`src/rtl/ddr_ctrl_rsp_pkg.sv`:
```
// ddr_ctrl_rsp_pkg: register offsets, AXI response codes and decode helpers for the ctrl responder.
// Shared by both build flavours (DDR_CTRL_RSP_SLVERR_EN only affects the regfile).
package ddr_ctrl_rsp_pkg;

    localparam logic [7:0] STATUS_OFS      = 8'h00;
    localparam logic [7:0] INTR_STATE_OFS  = 8'h04;
    localparam logic [7:0] INTR_ENABLE_OFS = 8'h08;
    localparam logic [7:0] SCRATCH_OFS     = 8'h0C;

    localparam logic [1:0] RESP_OKAY   = 2'b00;
    localparam logic [1:0] RESP_SLVERR = 2'b10;

    typedef logic [5:0] reg_idx_t;

    function automatic reg_idx_t ofs2idx(input logic [7:0] ofs);
        return ofs[7:2];
    endfunction

endpackage

```
`src/rtl/ddr_ctrl_rsp_regfile.sv`:
```
// ddr_ctrl_rsp_regfile: decode, status/interrupt/scratch storage and registered interrupt.
// DDR_CTRL_RSP_SLVERR_EN selects SLVERR instead of OKAY for out-of-range accesses.
module ddr_ctrl_rsp_regfile
    import ddr_ctrl_rsp_pkg::*;
#(
    parameter int          NumScratch    = 4,
    parameter logic [31:0] ScratchRstVal = 32'h0
) (
    input  logic        clk_i,
    input  logic        rst_ni,
    input  logic        i_wr_en,
    input  logic [31:2] i_wr_addr,
    input  logic [31:0] i_wr_data,
    input  logic [31:2] i_rd_addr,
    input  logic        i_calib,
    output logic [31:0] o_rd_data,
    output logic [1:0]  o_rd_resp,
    output logic [1:0]  o_wr_resp,
    output logic        o_intr
);

`ifdef DDR_CTRL_RSP_SLVERR_EN
    localparam logic [1:0] ErrResp = RESP_SLVERR;
`else
    localparam logic [1:0] ErrResp = RESP_OKAY;
`endif

    localparam reg_idx_t ScrIdx  = ofs2idx(SCRATCH_OFS);
    localparam reg_idx_t LastIdx = reg_idx_t'(int'(ScrIdx) + NumScratch - 1);

    function automatic logic hit(input logic [31:2] a);
        return (a[31:8] == 24'h0) && (a[7:2] <= LastIdx);
    endfunction

    logic [31:0] r_scratch [NumScratch];
    logic        r_calib_q;
    logic        r_intr_state;
    logic        r_intr_enable;
    logic        r_intr;

    reg_idx_t    w_wr_idx;
    reg_idx_t    w_rd_idx;
    logic        w_wr_ok;
    logic        w_rd_ok;
    logic        w_we;
    logic        w_clr;
    logic        w_rise;
    logic [31:0] w_rd_data;

    assign w_wr_idx = i_wr_addr[7:2];
    assign w_rd_idx = i_rd_addr[7:2];
    assign w_wr_ok  = hit(i_wr_addr);
    assign w_rd_ok  = hit(i_rd_addr);
    assign w_we     = i_wr_en & w_wr_ok;
    assign w_clr    = w_we & (w_wr_idx == ofs2idx(INTR_STATE_OFS)) & i_wr_data[0];
    assign w_rise   = i_calib & ~r_calib_q;

    // Set takes priority over a same-cycle W1C clear.
    always_ff @(posedge clk_i or negedge rst_ni) begin
        if (!rst_ni) begin
            r_calib_q     <= 1'b0;
            r_intr_state  <= 1'b0;
            r_intr_enable <= 1'b0;
            r_intr        <= 1'b0;
            for (int k = 0; k < NumScratch; k++) r_scratch[k] <= ScratchRstVal;
        end else begin
            r_calib_q    <= i_calib;
            r_intr_state <= w_rise | (r_intr_state & ~w_clr);
            r_intr       <= r_intr_state & r_intr_enable;
            if (w_we && w_wr_idx == ofs2idx(INTR_ENABLE_OFS)) r_intr_enable <= i_wr_data[0];
            for (int k = 0; k < NumScratch; k++)
                if (w_we && w_wr_idx == reg_idx_t'(int'(ScrIdx) + k)) r_scratch[k] <= i_wr_data;
        end
    end

    always_comb begin
        w_rd_data = 32'h0;
        if (w_rd_idx == ofs2idx(STATUS_OFS))      w_rd_data = {31'h0, i_calib};
        if (w_rd_idx == ofs2idx(INTR_STATE_OFS))  w_rd_data = {31'h0, r_intr_state};
        if (w_rd_idx == ofs2idx(INTR_ENABLE_OFS)) w_rd_data = {31'h0, r_intr_enable};
        for (int k = 0; k < NumScratch; k++)
            if (w_rd_idx == reg_idx_t'(int'(ScrIdx) + k)) w_rd_data = r_scratch[k];
        if (!w_rd_ok) w_rd_data = 32'h0;
    end

    assign o_rd_data = w_rd_data;
    assign o_rd_resp = w_rd_ok ? RESP_OKAY : ErrResp;
    assign o_wr_resp = w_wr_ok ? RESP_OKAY : ErrResp;
    assign o_intr    = r_intr;

endmodule

```
`src/rtl/ddr_ctrl_axil_responder.sv`:
```
// ddr_ctrl_axil_responder: AXI4-Lite ctrl-port responder with status, interrupt and scratch registers.
// Define DDR_CTRL_RSP_SLVERR_EN to return SLVERR on out-of-range accesses.
module ddr_ctrl_axil_responder
    import ddr_ctrl_rsp_pkg::*;
#(
    parameter int          NumScratch    = 4,
    parameter logic [31:0] ScratchRstVal = 32'h0
) (
    input  logic        clk_i,
    input  logic        rst_ni,
    input  logic        axi_aw_valid_i,
    output logic        axi_aw_ready_o,
    input  logic [31:0] axi_aw_addr_i,
    input  logic        axi_w_valid_i,
    output logic        axi_w_ready_o,
    input  logic [31:0] axi_w_data_i,
    output logic        axi_b_valid_o,
    input  logic        axi_b_ready_i,
    output logic [1:0]  axi_b_resp_o,
    input  logic        axi_ar_valid_i,
    output logic        axi_ar_ready_o,
    input  logic [31:0] axi_ar_addr_i,
    output logic        axi_r_valid_o,
    input  logic        axi_r_ready_i,
    output logic [31:0] axi_r_data_o,
    output logic [1:0]  axi_r_resp_o,
    input  logic        calib_complete_i,
    output logic        interrupt_o
);

    logic        r_aw_held;
    logic [31:2] r_aw_addr;
    logic        r_w_held;
    logic [31:0] r_w_data;
    logic        r_b_valid;
    logic [1:0]  r_b_resp;
    logic        r_r_valid;
    logic [31:0] r_r_data;
    logic [1:0]  r_r_resp;

    logic        w_aw_hs;
    logic        w_w_hs;
    logic        w_ar_hs;
    logic        w_commit;
    logic [31:2] w_wr_addr;
    logic [31:0] w_wr_data;
    logic [31:0] w_rd_data;
    logic [1:0]  w_rd_resp;
    logic [1:0]  w_wr_resp;
    logic        w_unused;

    assign axi_aw_ready_o = !r_aw_held && !r_b_valid;
    assign axi_w_ready_o  = !r_w_held && !r_b_valid;
    assign axi_ar_ready_o = !r_r_valid;

    assign w_aw_hs   = axi_aw_valid_i && axi_aw_ready_o;
    assign w_w_hs    = axi_w_valid_i && axi_w_ready_o;
    assign w_ar_hs   = axi_ar_valid_i && axi_ar_ready_o;
    // Commit as soon as both halves are available, held or landing this cycle.
    assign w_commit  = (r_aw_held || w_aw_hs) && (r_w_held || w_w_hs);
    assign w_wr_addr = r_aw_held ? r_aw_addr : axi_aw_addr_i[31:2];
    assign w_wr_data = r_w_held ? r_w_data : axi_w_data_i;
    assign w_unused  = ^{axi_aw_addr_i[1:0], axi_ar_addr_i[1:0]};

    ddr_ctrl_rsp_regfile #(
        .NumScratch    (NumScratch),
        .ScratchRstVal (ScratchRstVal)
    ) u_regfile (
        .clk_i     (clk_i),
        .rst_ni    (rst_ni),
        .i_wr_en   (w_commit),
        .i_wr_addr (w_wr_addr),
        .i_wr_data (w_wr_data),
        .i_rd_addr (axi_ar_addr_i[31:2]),
        .i_calib   (calib_complete_i),
        .o_rd_data (w_rd_data),
        .o_rd_resp (w_rd_resp),
        .o_wr_resp (w_wr_resp),
        .o_intr    (interrupt_o)
    );

    always_ff @(posedge clk_i or negedge rst_ni) begin
        if (!rst_ni) begin
            r_aw_held <= 1'b0;
            r_aw_addr <= '0;
            r_w_held  <= 1'b0;
            r_w_data  <= '0;
            r_b_valid <= 1'b0;
            r_b_resp  <= RESP_OKAY;
        end else begin
            if (w_aw_hs) r_aw_addr <= axi_aw_addr_i[31:2];
            if (w_w_hs) r_w_data <= axi_w_data_i;
            if (r_b_valid && axi_b_ready_i) r_b_valid <= 1'b0;
            if (w_commit) begin
                r_aw_held <= 1'b0;
                r_w_held  <= 1'b0;
                r_b_valid <= 1'b1;
                r_b_resp  <= w_wr_resp;
            end else begin
                if (w_aw_hs) r_aw_held <= 1'b1;
                if (w_w_hs) r_w_held <= 1'b1;
            end
        end
    end

    always_ff @(posedge clk_i or negedge rst_ni) begin
        if (!rst_ni) begin
            r_r_valid <= 1'b0;
            r_r_data  <= 32'h0;
            r_r_resp  <= RESP_OKAY;
        end else if (w_ar_hs) begin
            r_r_valid <= 1'b1;
            r_r_data  <= w_rd_data;
            r_r_resp  <= w_rd_resp;
        end else if (axi_r_ready_i) begin
            r_r_valid <= 1'b0;
        end
    end

    assign axi_b_valid_o = r_b_valid;
    assign axi_b_resp_o  = r_b_resp;
    assign axi_r_valid_o = r_r_valid;
    assign axi_r_data_o  = r_r_data;
    assign axi_r_resp_o  = r_r_resp;

endmodule
```
`config.mk`:
```
export PLATFORM = ihp-sg13g2
export DESIGN_NAME = ddr_ctrl_axil_responder
export DESIGN_NICKNAME = d
export VERILOG_FILES = /design/src/rtl/ddr_ctrl_rsp_pkg.sv /design/src/rtl/ddr_ctrl_rsp_regfile.sv /design/src/rtl/ddr_ctrl_axil_responder.sv
export SDC_FILE = /design/constraint.sdc
export NUM_CORES = 1
export LEC_CHECK = 0
export BUFFER_PORTS_ARGS = -buffer_cell sg13g2_buf_2
export CORE_MARGIN = 18
export CORE_UTILIZATION = 52
export DETAILED_ROUTE_END_ITERATION = 6
export GPL_ROUTABILITY_DRIVEN = 0
export MAX_ROUTING_LAYER = Metal4
export PLACE_DENSITY = 0.83
export RECOVER_POWER = 100
export SLEW_MARGIN = 20
export SYNTH_ARGS = -nofsm -noshare
export SYNTH_HDL_FRONTEND = slang
export SYNTH_SLANG_ARGS = --single-unit
```
`constraint.sdc`:
```
create_clock -name clk_i -period 1.7 [get_ports clk_i]
set_input_delay 0.425 -clock clk_i [delete_from_list [all_inputs] [get_ports clk_i]]
set_output_delay 0.425 -clock clk_i [all_outputs]
set_load 0.02 [all_outputs]
```
==> results of run 1 <==
-- power by group --
| part | switching [W] | internal [W] |
|---|---|---|
| clock network | 0.00155 | 0.00312 |
| logic | 0.000846 | 0.000965 |
| registers | 0.000285 | 0.00839 |
-- sequential cells by signal, summed over array words and instances, names as in the netlist --
register                 count
axi_b_valid_o                1
axi_r_data_o                32
axi_r_valid_o                1
r_aw_addr                   30
r_aw_held                    1
r_w_data                    32
r_w_held                     1
u_regfile.o_intr             1
u_regfile.r_calib_q          1
u_regfile.r_intr_enable      1
u_regfile.r_intr_state       1
u_regfile.r_scratch        128
-- worst paths after layout --
kind | from | to | slack [ns] | cells past startpoint
worst max register to register | r_aw_held$_DFFE_PN0P_ | u_regfile.r_scratch[76]$_DFFE_PN0P_ | 0.08 | 8
worst min register to register | u_regfile.r_intr_enable$_DFFE_PN0P_ | u_regfile.o_intr$_DFF_PN0_ | 0.29 | 1
worst max-delay path | axi_aw_addr_i[29] | u_regfile.r_scratch[76]$_DFFE_PN0P_ | 0.05 | 8
max in group asynchronous | rst_ni | r_w_data[10]$_DFFE_PN0P_ | 0.38 | 4
min in group asynchronous | rst_ni | u_regfile.r_scratch[48]$_DFFE_PN0P_ | 0.64 | 2
worst min-delay path | calib_complete_i | u_regfile.r_calib_q$_DFF_PN0_ | 0.25 | 1
-- through the flow --
stage,hold WS [ns],cells,worst slack (ns),setup TNS (ns)
floorplan,0.2651,749,0.04419,0
global placement,0.2747,988,-0.2478,-25.31
detailed placement,0.2905,988,-0.2797,-30.69
finish,0.2462,1038,0.05244,0
global route,0.2255,1038,-0.0009275,-0.0009275
CTS,0.2220,1032,0.001251,0
-- kinds of logic after synthesis --
kind of cell | share of synthesized area, %
AOI/OAI and AO/OA | 8.483
muxes | 21.75
other | 0.03867
buffers and inverters | 5.491
DFF | 60.03
and+or+nand+nor | 4.205
-- cell type report --
| type | count | area (sq um) | area share, % |
|---|---|---|---|
| clock buffers | 41 | 1664 | 7.480 |
| clock inverters | 1 | 7.258 | 0.03263 |
| inverters | 8 | 43.55 | 0.1958 |
| multi-input cells | 448 | 6485 | 29.15 |
| flip-flops and latches | 230 | 11270 | 50.66 |
| tie cells | 4 | 29.03 | 0.1305 |
| repair buffers | 306 | 2747 | 12.35 |
-- layout by cell type (no fill, tap or decap), types with 4 or more instances in the layout --
| cell | instances |
|---|---|
| a21o_1 | 31 |
| a21oi_1 | 35 |
| a221oi_1 | 6 |
| a22oi_1 | 69 |
| buf_1 | 165 |
| buf_16 | 32 |
| buf_2 | 118 |
| buf_4 | 7 |
| buf_8 | 25 |
| dfrbpq_1 | 229 |
| inv_1 | 8 |
| mux2_1 | 225 |
| nand2_1 | 10 |
| nor2_1 | 7 |
| nor2b_1 | 7 |
| nor3_1 | 6 |
| nor4_1 | 14 |
| o21ai_1 | 5 |
| or3_1 | 4 |
| or4_1 | 7 |
| tielo | 4 |
-- metal layers --
metal	share of wire, %	track usage, %	vias to the layer above
Metal4	2.5	0.07737	0
Metal3	44	14.43	161
Metal2	53	23.07	3229
Metal5	0	-	-
Metal1	-	-	3542
-- worst register-to-register path, delay by kind of cell (launching register included) --
| family | cells | stage delay (ns) |
|---|---|---|
| buffers and inverters | 3 | 0.44 |
| AND/OR/NAND/NOR | 3 | 0.43 |
| AO/OA/AOI/OAI | 1 | 0.23 |
| flip-flops | 1 | 0.21 |
| multiplexers | 1 | 0.18 |
-- timing repair --
item / 4_1_cts / 5_1_grt
setup buffers: 2 / 6
gates resized for setup: 2 / 6
endpoints found under the setup margin: 21 / 104
pin swaps: 0 / 3
endpoints found under the hold margin: 0 / 0
==> metrics.cfg, run 1 <==
[global_route]
grt_pass1_wl_um = 54680
gr-total-overflow = 0
antenna_found_initial = 0
grt_pass1_vias = 7614
gr-usage-all-layers_pct = 12.69
grt_max_degree = 9

[critical_path]
crit_path_end_kind = flip-flop
path_class = primary input to flip-flop
path_cells = buf_2 -> nor4_1 -> nand4_1 -> or4_1 -> a221oi_1 -> buf_2 -> buf_4 -> mux2_1
timing.critical_path.slowest_cell_delay_ns = 0.26
crit_required_ns = 1.87
cp_slowest_cell = or4_1
critPathLaunchType = primary input
crit_top_cell = buf_2
crit_buf_inv = 3
path_max_fanout = 8
cp.arrival_ns = 1.82
crit_family = simple AND/OR/NAND/NOR gates

[floorplanning]
core_sq_mm = 0.03583
taps = 0
io_pins = 146
fp-row-count = 50
die-height_um = 226
die-width_um = 226
start_util_pct = 52.38
die-area_sq_mm = 0.05108

[logic_synthesis]
synth_top_area_share_pct = 60.03
synth_top_area_cell = dfrbpq_1
synth.most_common_cell = dfrbpq_1
synth_ff_type = dfrbpq_1
syn_area_per_cell_sq_um = 25.16
yosys_warnings = 1
ys_seq_elements = 230
syn_area_sq_mm = 0.01877
yosysSeqAreaShare_pct = 60.03
ys_types = 30
netlist_instances = 746
synth_common_cells = dfrbpq_1 (230), mux2_1 (225), a22oi_1 (69)
synthTopCellsByArea = dfrbpq_1 (60%), mux2_1 (22%), a22oi_1 (4.0%)

[cells_and_area]
fill_cells = 1655
stdcell_area_sq_mm = 0.02224
drive_above_1_share_pct = 18.30
diodes = 0
synthToLayoutAreaGrowth_pct = 18.50
nets = 1140
final_util_pct = 62.08

[timing]
fmax_mhz = 607.0
hold_viol_final = 0
finalSetupViolations = 0
skew_ns = 0.01019
fin_crit_sh_pct = 96.92
worstMarginPinSlew_ns = 0.2659
max_slew_margin_pct = 89.40
drv_fanout = 0
fin_crit_ns = 1.648
maxSlewViolCount = 0

[detailed_routing]
vias = 6932
wl_per_cell_um = 33.87
ant_nets = 0
drtPass1Iterations = 6
metal4WireLength_um = 894
metal3_length_um = 15610
routed_wl_um = 35160
metal2_length_um = 18650
drcViolationCount = 0
first_iter_violations = 403
vias_per_cell = 6.678

[min_path]
hp-class = primary input to flip-flop

[cts]
cts_hold_buf = 0
cts-root-buf = buf_8
clk_pin_slew_worst_paths_ns = 0.02
cts_tree = done
htree_levels = 3
cts_buffers = 38
cts_max_path_buffers = 3
cts_sinks = 230
insertion_delay_ns = 0.29

[flow_run]
cap_violations = 0

[power]
p_total_w = 0.01516
ir_drop_uv = 10320
p_per_area_mw_per_mm2 = 681.7
p_leak_nw = 1030

[placed_design]
io_buffer_count = 137
dpl_cell_area_sq_mm = 0.02067
dp_hpwl_um = 26450

[outcome]
status = finished, final reports clean

(Power assumes the default switching activity.)
==> run 2: changes to the inputs <==
--- a/config.mk
+++ b/config.mk
@@ -6,8 +6,10 @@
 export NUM_CORES = 1
 export LEC_CHECK = 0
 export BUFFER_PORTS_ARGS = -buffer_cell sg13g2_buf_2
+export CELL_PAD_IN_SITES_DETAIL_PLACEMENT = 1
+export CELL_PAD_IN_SITES_GLOBAL_PLACEMENT = 1
 export CORE_MARGIN = 18
-export CORE_UTILIZATION = 52
+export CORE_UTILIZATION = 44
 export DETAILED_ROUTE_END_ITERATION = 6
 export GPL_ROUTABILITY_DRIVEN = 0
 export MAX_ROUTING_LAYER = Metal4
==> run 2 against run 1 <==
Against the previous run:
- critical endpoint is now u_regfile.r_scratch[36]$_DFFE_PN0P_
- worst hold slack gained 0.0015 ns
- non-clock buffer count grew 4
- sequential share of layout area shrank 0.79 points
- via count grew 2.4%
- critical path type is now primary input to async pin
==> metrics.cfg, run 2 (synthesis gave the netlist of run 1 again) <==
[cts]
insertion_delay_ns = 0.29
clk_pin_slew_worst_paths_ns = 0.02
cts_max_path_buffers = 3
cts-root-buf = buf_8
cts_hold_buf = 0
htree_levels = 3
cts_sinks = 230
cts_tree = done
cts_buffers = 38

[global_route]
gr-total-overflow = 0
antenna_found_initial = 0
grt_pass1_vias = 7788
grt_max_degree = 9
gr-usage-all-layers_pct = 12.14
grt_pass1_wl_um = 59530

[timing]
max_slew_margin_pct = 81.96
hold_viol_final = 0
fmax_mhz = 609.9
rsz0062_at_grt = true
whs_ns = 0.2478
skew_ns = 0.01259
fin_crit_sh_pct = 96.45
drv_fanout = 0
worstMarginPinSlew_ns = 0.4524
finalSetupViolations = 0
fin_crit_ns = 1.640
maxSlewViolCount = 0

[critical_path]
crit_required_ns = 1.80
path_max_fanout = 8
reg2reg_slack_ns = 0.08
path_class = primary input to async pin
crit_path_end_kind = async pin
critPathLaunchType = primary input
cp.arrival_ns = 1.74

[detailed_routing]
wl_per_cell_um = 37.82
vias_per_cell = 6.815
vias = 7101
ant_nets = 0
drtPass1Iterations = 4
first_iter_violations = 376
routed_wl_um = 39400
drcViolationCount = 0

[floorplanning]
die-area_sq_mm = 0.05883
io_pins = 146
die-width_um = 242.6
die-height_um = 242.6
start_util_pct = 44.66
fp-row-count = 54
taps = 0
core_sq_mm = 0.04203

[cells_and_area]
layout_commonest_cell = dfrbpq_1
largest_reg_flops = 128
nets = 1144
diodes = 0
layout.cells.most_common_list = dfrbpq_1 (229), mux2_1 (225), buf_2 (161)
regMostFlops = u_regfile.r_scratch
final_cell_count_no_fill = 1042
synthToLayoutAreaGrowth_pct = 20.37
drive_above_1_share_pct = 23.13

[placed_design]
io_buffer_count = 137
dp_hpwl_um = 28710
dp_cells = 989

[flow_run]
cap_violations = 0

[power]
pwr-share-clk_pct = 30.9
p_sw_w = 0.002821
power_frac_comb_pct = 12.3
seqPwrFrac_pct = 56.7
switching_share_pct = 18.40
p_leak_nw = 1297
internal_power_w = 0.01251
ir_drop_uv = 6128
p_per_area_mw_per_mm2 = 678.5

[min_path]
hp-class = primary input to flip-flop

[outcome]
status = finished, final reports clean

## run 2: worst paths after layout
path                                                startpoint                             endpoint  depth (start not counted)
max                                                     rst_ni  u_regfile.r_scratch[36]$_DFFE_PN0P_                          5
min                                           calib_complete_i        u_regfile.r_calib_q$_DFF_PN0_                          1
max reg2reg                              r_aw_held$_DFFE_PN0P_  u_regfile.r_scratch[53]$_DFFE_PN0P_                          9
min reg2reg                u_regfile.r_intr_enable$_DFFE_PN0P_           u_regfile.o_intr$_DFF_PN0_                          1
max in group clk_i                           axi_aw_addr_i[12]  u_regfile.r_scratch[53]$_DFFE_PN0P_                          9
min in group asynchronous                               rst_ni  u_regfile.r_scratch[44]$_DFFE_PN0P_                          1
## run 2: critical path, cell delays in order
cell and delay, ns:
buf_1 0.11, dlygate4sd3_1 0.42, buf_1 0.27, buf_1 0.24, buf_1 0.26
## run 2: area by class of cell
cell class,count,area (sq um)
inverters,8,43.55
repair buffers,310,3090
flip-flops and latches,230,11270
fillers,2475,19440
multi-input cells,448,6492
clock buffers,41,1664
clock inverters,1,7.258
tie cells,4,29.03
## run 2: power by group through the flow
stage	sequential, W	clock (W)	combinational, W
5_1_grt	0.00876	0.00497	0.00205
6_report	0.00870	0.00474	0.00189
3_5_place_dp	0.00874	0	0.00185
2_1_floorplan	0.00863	0	0.00128
3_3_place_gp	0.00871	0	0.00178
4_1_cts	0.00870	0.00476	0.00189
## run 2: routing by layer
| layer | track usage (%) | up-vias | routed length [um] |
|---|---|---|---|
| Metal1 | - | 3548 | - |
| Metal3 | 13.41 | 83 | 16950 |
| Metal4 | 0.07437 | 0 | 456 |
| Metal2 | 22.59 | 3470 | 22000 |
| Metal5 | - | - | 0 |
## run 2: stage by stage
step           TNS (ns)  power [W]  worst slack, ns  util, %  cell area [sq um]
2_1_floorplan         0   0.009914          0.04419        -              18790
3_3_place_gp     -28.57    0.01049          -0.2644    49.33              20740
3_5_place_dp     -30.35    0.01059          -0.2846    49.37              20750
4_1_cts               0    0.01535         0.005789    53.38              22440
5_1_grt          -1.618    0.01578         -0.07251    53.76              22590
6_report              0    0.01533          0.06028    53.76              22590
## run 2: timing repair
item / CTS / global route
setup buffers: 1 / 10
resized for setup: 1 / 13
pin swaps: 4 / 6
setup endpoints to repair: 84 / 131
==> run 3: changes to the inputs <==
--- a/config.mk
+++ b/config.mk
@@ -5,15 +5,15 @@
 export SDC_FILE = /design/constraint.sdc
 export NUM_CORES = 1
 export LEC_CHECK = 0
-export BUFFER_PORTS_ARGS = -buffer_cell sg13g2_buf_2
 export CELL_PAD_IN_SITES_DETAIL_PLACEMENT = 1
 export CELL_PAD_IN_SITES_GLOBAL_PLACEMENT = 1
 export CORE_MARGIN = 18
-export CORE_UTILIZATION = 44
+export CORE_UTILIZATION = 47
 export DETAILED_ROUTE_END_ITERATION = 6
+export DONT_BUFFER_PORTS = 1
 export GPL_ROUTABILITY_DRIVEN = 0
 export MAX_ROUTING_LAYER = Metal4
-export PLACE_DENSITY = 0.83
+export PLACE_DENSITY = 0.82
 export RECOVER_POWER = 100
 export SLEW_MARGIN = 20
 export SYNTH_ARGS = -nofsm -noshare
==> run 3 against run 2 <==
Against the previous run:
- clock skew is 0.0051 ns lower
- clock-buffer cell count stayed put
- cell area is 9.0% lower
- sequential share of layout area is 4.9 points higher
- core utilization is 1.3 points lower
- global-route usage is 0.30 points lower
- first-iteration DRC count is 23% lower
- via count is 11% lower
- critical endpoint is now u_regfile.r_scratch[26]$_DFFE_PN0P_
- largest power group unchanged
- highest routed layer unchanged
==> metrics.cfg, run 3 (synthesis gave the netlist of run 1 again) <==
[outcome]
status = finished, final reports clean

[timing]
maxSlewViolCount = 0
finalSetupViolations = 0
fmax_mhz = 632.2
rsz0062_at_grt = false
drv_fanout = 0
skew_ns = 0.007491
worstMarginPinSlew_ns = 0.2913
whs_ns = 0.1632
fin_crit_ns = 1.582
finalSetupTns_ns = 0
hold_viol_final = 0
max_slew_margin_pct = 88.38
fin_crit_sh_pct = 93.05

[detailed_routing]
routed_wl_um = 36270
drcViolationCount = 0
vias = 6317
first_iter_violations = 289
ant_nets = 0
vias_per_cell = 7.629
wl_per_cell_um = 43.81
drtPass1Iterations = 4

[cells_and_area]
diodes = 0
layout.cells.most_common_list = dfrbpq_1 (230), mux2_1 (225), a22oi_1 (69)
layout_commonest_cell = dfrbpq_1
drive_above_1_share_pct = 10.02
largest_reg_flops = 128
final_util_pct = 52.49
nets = 930
synthToLayoutAreaGrowth_pct = 9.491
regMostFlops = u_regfile.r_scratch
stdcell_area_sq_mm = 0.02055

[power]
ir_drop_uv = 11670
p_leak_nw = 1253
seqPwrFrac_pct = 57.9
switching_share_pct = 17.52
power_frac_comb_pct = 10.8
p_per_area_mw_per_mm2 = 730.1
pwr-share-clk_pct = 31.3
p_sw_w = 0.002629
internal_power_w = 0.01238

[cts]
cts_hold_buf = 0
htree_levels = 3
cts_buffers = 38
clk_pin_slew_worst_paths_ns = 0.02
cts_sinks = 230
cts-root-buf = buf_8
cts_tree = done
insertion_delay_ns = 0.29
cts_max_path_buffers = 3

[flow_run]
cap_violations = 0

[critical_path]
crit_required_ns = 1.87
critPathLaunchType = flip-flop
crit_path_end_kind = flip-flop
path_cells = buf_1 -> nor2b_1 -> a22oi_1 -> or4_1 -> a221oi_1 -> buf_8 -> buf_1 -> mux2_1
r2r_start = r_aw_held$_DFFE_PN0P_
crit_path_start = r_aw_held$_DFFE_PN0P_
cp_slowest_cell = dfrbpq_1
path_max_fanout = 8
crit_family = buffers and inverters
crit_top_cell = buf_1
timing.critical_path.slowest_cell_delay_ns = 0.21
cp.arrival_ns = 1.75
crit_buf_inv = 3
path_class = flip-flop to flip-flop

[min_path]
hp-class = primary input to flip-flop
min_from = calib_complete_i

[placed_design]
dpl_cell_area_sq_mm = 0.01884
dp_hpwl_um = 26410
io_buffer_count = 0

[global_route]
gr-usage-all-layers_pct = 11.84
grt_max_degree = 231
gr-total-overflow = 0
antenna_found_initial = 0
grt_pass1_vias = 7231
grt_pass1_wl_um = 55300

[floorplanning]
die-height_um = 235.9
core_sq_mm = 0.03915
start_util_pct = 47.94
die-width_um = 235.9
die-area_sq_mm = 0.05563
fp-row-count = 52
taps = 0
io_pins = 146

-- run 3: layout make-up --
cell class              count  area [sq um]
fillers                  2208         18600
flip-flops and latches    230         11270
multi-input cells         448          6483
clock buffers              41          1664
repair buffers             96          1060
inverters                   8         43.55
tie cells                   4         29.03
clock inverters             1         7.258
-- run 3: worst reg2reg max path: cells and delay by family (launching register included) --
kind / cells / stage delay, ns
AO/OA/AOI/OAI: 2 / 0.25
buffers and inverters: 3 / 0.45
flip-flops: 1 / 0.21
multiplexers: 1 / 0.18
AND/OR/NAND/NOR: 2 / 0.37
-- run 3: repair_timing --
action / CTS / global route
gates resized for setup: 0 / 3
setup buffers: 0 / 3
setup endpoints to repair: 0 / 122
-- run 3: routing by layer --
layer | global-route usage, % | routed length, um | vias up
Metal5 | - | 0 | -
Metal4 | 0.1332 | 509 | 0
Metal3 | 13.35 | 15820 | 81
Metal2 | 21.64 | 19950 | 3113
Metal1 | - | - | 3123
-- run 3: final timing paths --
kind,cells after the start,slack (ns),end
min in group asynchronous,0,0.26,r_w_data[6]$_DFFE_PN0P_
min reg2reg,1,0.30,u_regfile.o_intr$_DFF_PN0_
max,8,0.12,u_regfile.r_scratch[26]$_DFFE_PN0P_
max reg2reg,8,0.12,u_regfile.r_scratch[26]$_DFFE_PN0P_
min,0,0.16,u_regfile.r_calib_q$_DFF_PN0_
max in group asynchronous,0,1.27,u_regfile.r_scratch[22]$_DFFE_PN0P_
-- run 3: through the flow --
| stage | power, W | std cells | setup WS, ns |
|---|---|---|---|
| 2_1_floorplan | 0.009914 | 749 | 0.04419 |
| 3_3_place_gp | 0.01023 | 783 | -0.1407 |
| 3_5_place_dp | 0.01036 | 783 | -0.2015 |
| 4_1_cts | 0.01504 | 825 | 0.007113 |
| 5_1_grt | 0.01545 | 828 | 0.006369 |
| 6_report | 0.01501 | 828 | 0.1181 |
-- run 3: power by group through the flow --
stage / logic [W] / clock network (W) / registers [W]
floorplan: 0.00128 / 0 / 0.00863
global placement: 0.00153 / 0 / 0.00870
detailed placement: 0.00162 / 0 / 0.00874
CTS: 0.00163 / 0.00472 / 0.00869
global route: 0.00178 / 0.00492 / 0.00875
finish: 0.00162 / 0.00470 / 0.00869
